===== config.mk =====
export PLATFORM = ihp-sg13g2
export DESIGN_NAME = simd_mac_acc
export DESIGN_NICKNAME = d
export VERILOG_FILES = /design/src/rtl/simd_mac_acc.sv
export SDC_FILE = /design/constraint.sdc
export NUM_CORES = 1
export LEC_CHECK = 0
export BUFFER_PORTS_ARGS = -buffer_cell sg13g2_buf_2
export CAP_MARGIN = 15
export CELL_PAD_IN_SITES_DETAIL_PLACEMENT = 1
export CELL_PAD_IN_SITES_GLOBAL_PLACEMENT = 2
export CORE_MARGIN = 22
export CORE_UTILIZATION = 30
export CTS_BUF_LIST = sg13g2_buf_16
export DETAILED_ROUTE_END_ITERATION = 6
export MAX_ROUTING_LAYER = Metal4
export PLACE_DENSITY_LB_ADDON = 0.08
export SYNTH_ARGS = -nofsm -noshare
export SYNTH_HDL_FRONTEND = slang
export SYNTH_SLANG_ARGS = --single-unit

===== constraint.sdc =====
create_clock -name clk -period 15.2 [get_ports clk]
set_clock_uncertainty 0.15 [all_clocks]
set_input_delay 1.52 -clock clk [delete_from_list [all_inputs] [get_ports clk]]
set_output_delay 1.52 -clock clk [all_outputs]
set_load 0.02 [all_outputs]

===== src/rtl/simd_mac_acc.sv =====
// rtl/simd_mac_acc.sv - packed-SIMD multiply-accumulate engine with per-packet results
// Two-stage pipeline: lane products and beat sum, then packet accumulation.
module simd_mac_acc #(
    parameter int LANES  = 4,
    parameter int LANE_W = 8,
    parameter int ACC_W  = 32,
    parameter int SAT    = 0,
    parameter int BEAT_W = 16
) (
    input  logic                          clk,
    input  logic                          rst,
    input  logic                          in_valid,
    output logic                          in_ready,
    input  logic [LANES*LANE_W-1:0]       in_a,
    input  logic [LANES*LANE_W-1:0]       in_b,
    input  logic [$clog2(LANES+1)-1:0]    in_lanes,
    input  logic                          in_last,
    input  logic                          in_signed,
    output logic                          out_valid,
    input  logic                          out_ready,
    output logic [ACC_W-1:0]              out_data,
    output logic                          out_ovf,
    output logic [BEAT_W-1:0]             out_beats
);

    localparam int PW  = 2 * LANE_W;
    localparam int BSW = PW + $clog2(LANES);

    localparam logic [ACC_W-1:0] SMAX = {1'b0, {(ACC_W-1){1'b1}}};
    localparam logic [ACC_W-1:0] SMIN = {1'b1, {(ACC_W-1){1'b0}}};

    logic              stall;
    logic              accept;
    logic              first_q;
    logic              mode_q;
    logic              eff_signed;
    int                n_act;

    logic [PW-1:0]     a_ext, b_ext, prod;
    logic [BSW-1:0]    prod_ext;
    logic [BSW-1:0]    beat_sum_d;

    logic              s1_valid_q;
    logic              s1_last_q;
    logic              s1_signed_q;
    logic [BSW-1:0]    s1_sum_q;

    logic [ACC_W-1:0]  acc_q;
    logic              sticky_q;
    logic [BEAT_W-1:0] beats_q;
    logic [ACC_W:0]    acc_x, bs_x, sum_x;
    logic              ovf;
    logic [ACC_W-1:0]  acc_d;
    logic [BEAT_W-1:0] beats_d;

    logic              out_valid_q;
    logic [ACC_W-1:0]  out_data_q;
    logic              out_ovf_q;
    logic [BEAT_W-1:0] out_beats_q;

    assign stall     = out_valid_q && !out_ready;
    assign in_ready  = !stall;
    assign accept    = in_valid && in_ready;
    assign out_valid = out_valid_q;
    assign out_data  = out_data_q;
    assign out_ovf   = out_ovf_q;
    assign out_beats = out_beats_q;

    // The first beat of a packet supplies its own mode; later beats reuse the latch.
    assign eff_signed = first_q ? in_signed : mode_q;

    always_comb begin
        beat_sum_d = '0;
        a_ext      = '0;
        b_ext      = '0;
        prod       = '0;
        prod_ext   = '0;
        n_act      = (in_lanes == '0 || int'(in_lanes) > LANES) ? LANES : int'(in_lanes);
        for (int i = 0; i < LANES; i++) begin
            if (eff_signed) begin
                a_ext = PW'($signed(in_a[i*LANE_W +: LANE_W]));
                b_ext = PW'($signed(in_b[i*LANE_W +: LANE_W]));
            end else begin
                a_ext = PW'(in_a[i*LANE_W +: LANE_W]);
                b_ext = PW'(in_b[i*LANE_W +: LANE_W]);
            end
            prod     = a_ext * b_ext;
            prod_ext = eff_signed ? BSW'($signed(prod)) : BSW'(prod);
            if (i < n_act) begin
                beat_sum_d = beat_sum_d + prod_ext;
            end
        end
    end

    always_ff @(posedge clk or posedge rst) begin
        if (rst) begin
            first_q     <= 1'b1;
            mode_q      <= 1'b0;
            s1_valid_q  <= 1'b0;
            s1_last_q   <= 1'b0;
            s1_signed_q <= 1'b0;
            s1_sum_q    <= '0;
        end else if (!stall) begin
            s1_valid_q <= accept;
            if (accept) begin
                first_q     <= in_last;
                s1_sum_q    <= beat_sum_d;
                s1_last_q   <= in_last;
                s1_signed_q <= eff_signed;
                if (first_q) begin
                    mode_q <= in_signed;
                end
            end
        end
    end

    // One extra bit holds the unsigned carry; signed overflow comes from the sign bits.
    always_comb begin
        acc_x = s1_signed_q ? (ACC_W+1)'($signed(acc_q))    : (ACC_W+1)'(acc_q);
        bs_x  = s1_signed_q ? (ACC_W+1)'($signed(s1_sum_q)) : (ACC_W+1)'(s1_sum_q);
        sum_x = acc_x + bs_x;
        if (s1_signed_q) begin
            ovf = (acc_q[ACC_W-1] == bs_x[ACC_W-1]) && (sum_x[ACC_W-1] != acc_q[ACC_W-1]);
        end else begin
            ovf = sum_x[ACC_W];
        end
        acc_d = sum_x[ACC_W-1:0];
        if (SAT != 0 && ovf) begin
            if (s1_signed_q) begin
                acc_d = acc_q[ACC_W-1] ? SMIN : SMAX;
            end else begin
                acc_d = '1;
            end
        end
        beats_d = (&beats_q) ? beats_q : beats_q + 1'b1;
    end

    always_ff @(posedge clk or posedge rst) begin
        if (rst) begin
            acc_q       <= '0;
            sticky_q    <= 1'b0;
            beats_q     <= '0;
            out_valid_q <= 1'b0;
            out_data_q  <= '0;
            out_ovf_q   <= 1'b0;
            out_beats_q <= '0;
        end else begin
            if (out_valid_q && out_ready) begin
                out_valid_q <= 1'b0;
            end
            if (!stall && s1_valid_q) begin
                if (s1_last_q) begin
                    out_data_q  <= acc_d;
                    out_ovf_q   <= sticky_q | ovf;
                    out_beats_q <= beats_d;
                    out_valid_q <= 1'b1;
                    acc_q       <= '0;
                    sticky_q    <= 1'b0;
                    beats_q     <= '0;
                end else begin
                    acc_q    <= acc_d;
                    sticky_q <= sticky_q | ovf;
                    beats_q  <= beats_d;
                end
            end
        end
    end

endmodule

==> results of run 1 <==
## cells by family after synthesis
group                  count (synthesis)  synth area share (%)
AND/OR/NAND/NOR                     2039                  32.2
AO/OA/AOI/OAI                       1173                  21.8
XOR/XNOR                             806                  21.5
buffers and inverters                774                  11.3
flip-flops                           121                  10.9
multiplexers                          69                  2.30
## cell usage after synthesis, drive strengths merged, types with 37 or more instances
master	count	area share, %
nand2	641	8.5
buf	622	9.8
xnor2	571	15
o21ai	487	8.1
nor2	392	5.2
a21oi	341	5.7
xor2	235	6.3
nand3	176	2.9
a21o	158	3.7
inv	152	1.5
and2	151	2.5
dfrbpq	121	11
nor3	118	2.0
nand2b	109	1.8
or2	109	1.8
a221oi	95	2.5
a22oi	92	1.8
nand4	80	1.6
mux2	69	2.3
nor2b	63	1.0
and3	45	1.0
or3	43	1.0
nand3b	37	0.86
## worst max-delay path, delay by kind of cell
kind | cells | cell delay (ps)
compound gates | 11 | 1690
buf+inv | 6 | 1070
xor+xnor | 10 | 1930
mux | 2 | 250
simple gates | 6 | 940
## routing by layer
layer	part of all wire, %	GRT usage [%]	vias up
Metal5	0	-	-
Metal2	52	18.2	14200
Metal1	-	-	16300
Metal3	47	13.5	209
Metal4	0.92	0.0244	0
## sequential cells by signal (all words and copies together) (netlist names)
name / flops
beats_q: 16
out_valid: 1
s1_last_q: 1
sticky_q: 1
out_data: 32
s1_valid_q: 1
s1_signed_q: 1
acc_q: 32
out_beats: 16
out_ovf: 1
s1_sum_q: 18
first_q: 1
## cell type report
type | count | area (um2) | share of cell area [%]
Clock buffer | 49 | 2220 | 4.06
Clock inverter | 7 | 38.1 | 0.0697
Timing Repair Buffer | 416 | 3240 | 5.93
Inverter | 152 | 827 | 1.51
Sequential cell | 121 | 5930 | 10.8
Multi-Input combinational cell | 4087 | 42400 | 77.6
## cell usage in the layout, fill, tap and decap left out, types with 29 or more instances in the layout
master    Yosys  routed
nand2_1     639     639
xnor2_1     571     571
o21ai_1     487     487
nor2_1      389     389
a21oi_1     340     340
buf_1       445     293
xor2_1      235     235
nand3_1     176     176
inv_1       152     159
a21o_1      158     158
and2_1      151     151
buf_2       113     123
dfrbpq_1    121     121
nor3_1      116     116
nand2b_1    109     109
or2_1       109     109
a221oi_1     95      95
a22oi_1      92      92
nand4_1      80      80
mux2_1       69      69
nor2b_1      63      63
buf_16        1      49
and3_1       45      45
or3_1        43      43
nand3b_1     37      37
nor4_1       31      31
and4_1       29      29
## per-stage QoR
step | hold WS, ps | cell area [um2] | power [mW] | setup WS, ps | std cells
floorplan | 112 | 54500 | 4.21 | 9120 | 4982
global placement | 124 | 52400 | 5.05 | 7600 | 4776
detailed placement | 127 | 52400 | 5.05 | 7470 | 4776
CTS | 133 | 54700 | 5.69 | 7770 | 4832
global route | 147 | 54700 | 6.18 | 7130 | 4832
finish | 127 | 54700 | 5.61 | 7810 | 4832
## path summary, 6_finish.rpt
kind | start | to
hold / removal | out_data[2]$_DFFE_PP0P_ | out_data[2]$_DFFE_PP0P_
setup / recovery | in_signed | s1_sum_q[17]$_DFFE_PP0P_
min in group asynchronous | rst | out_data[13]$_DFFE_PP0P_
max in group asynchronous | rst | acc_q[22]$_DFFE_PP0P_
setup reg to reg | s1_signed_q$_DFFE_PP0P_ | s1_sum_q[17]$_DFFE_PP0P_
hold reg to reg | out_data[2]$_DFFE_PP0P_ | out_data[2]$_DFFE_PP0P_
## where the power goes
group,internal [mW],switching (mW)
registers,0.608,0.0618
clock network,0.467,0.153
logic,1.70,2.62
total,2.77,2.83
==> flow_summary_export.csv, run 1 <==
group,metric,value,unit
timing,setup-violations-final,0,
yosys,yosysWarnings,1,
die,taps,0,
setup_path,reg2regPathDepth,34,
clock_tree,post-cts-setup-buffer-count,0,
die,ios,124,
timing,relSlewSlack,69.0,%
detailed_routing,vias,30700,
setup_path,cp_slowest_cell,"xnor2_1",
clock_tree,clkTransAtPathRegs,20,ps
finish,drive_gt1_share,3.77,%
die,row_count,112,
yosys,ys.flop_type,"dfrbpq_1",
global_route,grt_pass1_wl,214,mm
global_route,grt-ovfl-total,0,
placement,hpwl,117,mm
setup_path,crit_top_cell,"xnor2_1",
die,floorplan.die.height,470,um
setup_path,required,15200,ps
timing,period_needed,7390,ps
setup_path,crit_fanout,8,
timing,fmax,135,MHz
die,fp.dieW,470,um
timing,drv_slew,0,
clock_tree,ctsHoldBuffers,0,
yosys,synthCells,4982,
die,design.core.area,180000,um2
finish,fill_cells,14000,
detailed_routing,drt_iter0_drc,1071,
yosys,synth_cell_types,35,
yosys,synth_seq_cells,121,
clock_tree,insertion_delay,290,ps
run_status,status,"finished, violations left",
power,irDropWorstVdd,0.0115,V
global_route,grt_antenna_before_repair,0,
detailed_routing,wl_metal3,64.2,mm
detailed_routing,wl_per_cell,28.4,um
timing,rsz0062_at_grt,"false",
detailed_routing,wl_metal2,71.9,mm
clock_tree,clk_path_buf_depth,3,
timing,final_hold_viol_count,0,
finish,insertedDiodeCount,0,
detailed_routing,drt-total-wl,137,mm
setup_path,end_kind,"flip-flop",
power,powerDensity,103,nW/um2
detailed_routing,firstDrtPassIters,5,
clock_tree,htreeDepth,5,
yosys,yosysSeqAreaShare,10.9,%
clock_tree,cts_sinks,121,
yosys,syn_area_per_cell,10.9,um2
setup_path,cp-start-kind,"input pin",
detailed_routing,vias_per_cell,6.36,
clock_tree,post_cts_resized,0,
run_status,violations,"max-fanout violations",
setup_path,reg2reg_slack,8710,ps
detailed_routing,drc,0,
clock_tree,ctsRootBufferMaster,"buf_16",
yosys,syn_area,54500,um2
timing,drv_fanout,1,
clock_tree,cts_tree,"built",
setup_path,worstSetupPathType,"input pin to flip-flop",
global_route,grtUsageTotal,10.8,%
detailed_routing,dr_wl_metal4,1.27,mm
timing,period_share,48.6,%
finish,synthToLayoutAreaGrowth,0.313,%
finish,nets,4900,
finish,fin_util,30.3,%
min_path,hold-path-cell-count,2,
die,start_util,30.2,%
min_path,hold_class,"flip-flop to flip-flop",
detailed_routing,ant_nets,0,
setup_path,worstPathArrival,7390,ps
placement,place.gp.congestion,0.616,
yosys,syn_nets,5055,
setup_path,max_stage_delay,370,ps
power,power_leakage,7610,nW
global_route,grt_start_max_net_pins,17,
timing,worst_pin_slew,777,ps
timing,fin_setup_tns,0,ps
placement,io_buffers,123,
die,dieArea,221000,um2
clock_tree,cts_buffers,49,
global_route,grt_pass1_vias,32900,
flow_run,maxCapViolCount,0,
No activity file was read; power rests on OpenSTA's default activity.
==> inputs of run 2 (changes only) <==
--- a/config.mk
+++ b/config.mk
@@ -5,6 +5,7 @@
 export SDC_FILE = /design/constraint.sdc
 export NUM_CORES = 1
 export LEC_CHECK = 0
+export ABC_AREA = 1
 export BUFFER_PORTS_ARGS = -buffer_cell sg13g2_buf_2
 export CAP_MARGIN = 15
 export CELL_PAD_IN_SITES_DETAIL_PLACEMENT = 1
==> constraint.sdc (replaced) <==
create_clock -name clk -period 7.2 [get_ports clk]
set_clock_uncertainty 0.15 [all_clocks]
set_input_delay 0.72 -clock clk [delete_from_list [all_inputs] [get_ports clk]]
set_output_delay 0.72 -clock clk [all_outputs]
set_load 0.02 [all_outputs]
==> run 2 against run 1 <==
  * The run still ends with max-fanout violations unresolved
  * Cell count shrank 7.0%
  * Synthesized cell count shrank 12%
  * Register-to-register slack lost 6700 ps
  * Sequential share of layout area grew 1.6 points
  * Die area shrank 14%
  * Global-route usage shrank 0.97 points
  * Flip-flop and latch count is the same
  * First-iteration DRC count shrank 36%
  * Design area shrank 13%
  * Routed wire length shrank 24%
  * Critical path depth grew 13
  * Setup slack lost 6000 ps
  * Highest routed layer unchanged
==> flow_summary_export.csv, run 2 <==
group,metric,value,unit
run_status,status,"finished, violations left",
run_status,violations,"max-fanout violations",
finish,final_common_cell,"nand2_1",
global_route,grtUsageTotal,9.82,%
min_path,holdPathEnd,"sticky_q$_DFFE_PP0P_",
placement,hpwl,92.8,mm
global_route,grt_pass1_vias,27600,
yosys,synth_top_area_share,15.4,%
setup_path,worstPathArrival,5430,ps
yosys,yosysMostFrequentCell,"nand2_1",
yosys,syn_area,46300,um2
detailed_routing,vias_per_cell,5.57,
setup_path,timing.rr.start,"s1_signed_q$_DFFE_PP0P_",
detailed_routing,top_layer,"Metal4",
global_route,grt_pass1_wl,168,mm
yosys,synth_seq_cells,121,
flow_run,maxCapViolCount,0,
yosys,synth.mux.area_fraction,1.80,%
die,design.core.area,153000,um2
detailed_routing,drt-total-wl,105,mm
finish,synthToLayoutAreaGrowth,2.91,%
die,start_util,30.3,%
detailed_routing,ant_nets,0,
min_path,hold-path-cell-count,2,
yosys,synth_compound_area_share,11.1,%
clock_tree,clk_path_buf_depth,3,
clock_tree,cts_buffers,49,
setup_path,reg2reg_slack,2040,ps
timing,final_hold_viol_count,0,
detailed_routing,drc,0,
finish,most-common-layout-cells,"982 x nand2_1, 543 x inv_1, 432 x xnor2_1",
detailed_routing,wl_metal2,55.9,mm
timing,drv_slew,0,
yosys,yosysSeqAreaShare,12.8,%
placement,io_buffers,123,
clock_tree,ctsRootBufferMaster,"buf_16",
die,ios,124,
die,floorplan.die.height,437,um
setup_path,crit_top_cell,"nand2_2",
finish,nets,4564,
setup_path,cp_slowest_cell,"buf_1",
clock_tree,cts_sinks,121,
clock_tree,post-cts-setup-buffer-count,0,
die,row_count,103,
clock_tree,insertion_delay,290,ps
clock_tree,ctsHoldBuffers,0,
yosys,synth_comb_area_leader,"simple AND/OR/NAND/NOR gates",
detailed_routing,drt_iter0_drc,688,
die,taps,0,
setup_path,max_stage_delay,260,ps
timing,setup-violations-final,0,
yosys,syn_area_per_cell,10.5,um2
timing,relSlewSlack,74.9,%
detailed_routing,wl_per_cell,23.4,um
timing,drv_fanout,1,
finish,seq_area,5930,um2
timing,fmax,184,MHz
setup_path,critical-path-top-delay-family,"simple AND/OR/NAND/NOR gates",
clock_tree,clkTransAtPathRegs,20,ps
clock_tree,post_cts_resized,0,
setup_path,reg2regPathDepth,47,
timing,rsz0062_at_grt,"false",
setup_path,path_buf_inv,5,
global_route,grt-ovfl-total,0,
setup_path,end_kind,"flip-flop",
detailed_routing,firstDrtPassIters,4,
finish,drive_gt1_share,10.3,%
timing,worst_pin_slew,628,ps
finish,fill_cells,12100,
detailed_routing,vias,25000,
timing,period_needed,5430,ps
placement,place.gp.congestion,0.585,
min_path,hold_class,"flip-flop to flip-flop",
finish,multi_input_area,34400,um2
yosys,synth_cell_types,34,
detailed_routing,dr_wl_metal4,846,um
global_route,grt_start_max_net_pins,17,
die,fp.dieW,437,um
yosys,synth_xor_area_share,21.2,%
yosys,synthTopCellsByCount,"982 x nand2_1, 536 x inv_1, 432 x xnor2_1",
yosys,yosys.area_share.simple,40.1,%
yosys,synthCells,4405,
setup_path,rr_endpoint,"s1_sum_q[17]$_DFFE_PP0P_",
global_route,grt_antenna_before_repair,0,
yosys,syn_nets,4478,
min_path,min_from,"sticky_q$_DFFE_PP0P_",
timing,fin_setup_tns,0,ps
yosys,synth_top_area_cell,"nand2_1",
setup_path,required,7210,ps
setup_path,worstSetupPathType,"input pin to flip-flop",
clock_tree,htreeDepth,5,
setup_path,cp-start-kind,"input pin",
timing,period_share,75.4,%
die,dieArea,191000,um2
detailed_routing,wl_metal3,48.2,mm
clock_tree,cts_tree,"built",
yosys,ys.flop_type,"dfrbpq_1",
yosys,yosysWarnings,1,
setup_path,crit_fanout,8,
yosys,synthTopCellsByArea,"nand2_1 15%, xnor2_1 14%, dfrbpq_1 13%",
finish,insertedDiodeCount,0,
-- run 2: how the worst max path moves through the flow --
| stage | to | from | slack, ps | depth (start not counted) |
|---|---|---|---|---|
| after floorplan | s1_sum_q[16]$_DFFE_PP0P_ | in_signed | 2700 | 41 |
| after global placement | s1_sum_q[17]$_DFFE_PP0P_ | in_signed | 1200 | 32 |
| after detailed placement | s1_sum_q[17]$_DFFE_PP0P_ | in_signed | 1210 | 33 |
| after CTS | s1_sum_q[17]$_DFFE_PP0P_ | in_signed | 1500 | 33 |
| after global routing | s1_sum_q[17]$_DFFE_PP0P_ | in_signed | 840 | 33 |
| final | s1_sum_q[17]$_DFFE_PP0P_ | in_signed | 1770 | 48 |
-- run 2: layout make-up --
| class | count | share of cell area, % |
|---|---|---|
| timing repair buffer | 239 | 4.11 |
| clock inverter | 7 | 0.0799 |
| inverter | 565 | 6.62 |
| clock buffer | 49 | 4.66 |
| sequential | 121 | 12.4 |
| multi-input combinational | 3515 | 72.1 |
-- run 2: metal layers --
layer	global-route usage (%)	vias to the layer above
Metal2	16.6	11100
Metal4	0.0549	0
Metal1	-	13900
Metal5	-	-
Metal3	12.2	64
-- run 2: logic make-up (layout without fill, tap and decap cells) --
logic type | after synthesis | in the layout
AND/OR/NAND/NOR | 2254 | 2254
buffers and inverters | 769 | 860
XOR/XNOR | 677 | 677
AO/OA/AOI/OAI | 538 | 538
flip-flops | 121 | 121
multiplexers | 46 | 46
-- run 2: through the flow --
stage	instance area (um2)	hold slack (ps)	setup slack [ps]	utilization [%]	instances
floorplan	46300	121	2700	-	4405
global placement	45400	133	1200	29.7	4440
detailed placement	45400	143	1210	29.7	4440
CTS	47700	149	1500	31.2	4496
global route	47700	170	835	31.2	4496
finish	47700	148	1770	31.2	4496
-- run 2: worst reg2reg max path, delay by kind of cell, from the launching register on --
| kind | cells | stage delay [ps] |
|---|---|---|
| AOI/OAI and AO/OA | 1 | 50 |
| xor gates and xnor gates | 3 | 500 |
| buffers and inverters | 4 | 580 |
| DFF | 1 | 230 |
| and+or+nand+nor | 39 | 3540 |
Power of run 2 is left out: the tool's default activity adds up to more than one toggle a clock period on the data nets, which glitch-free logic cannot reach.
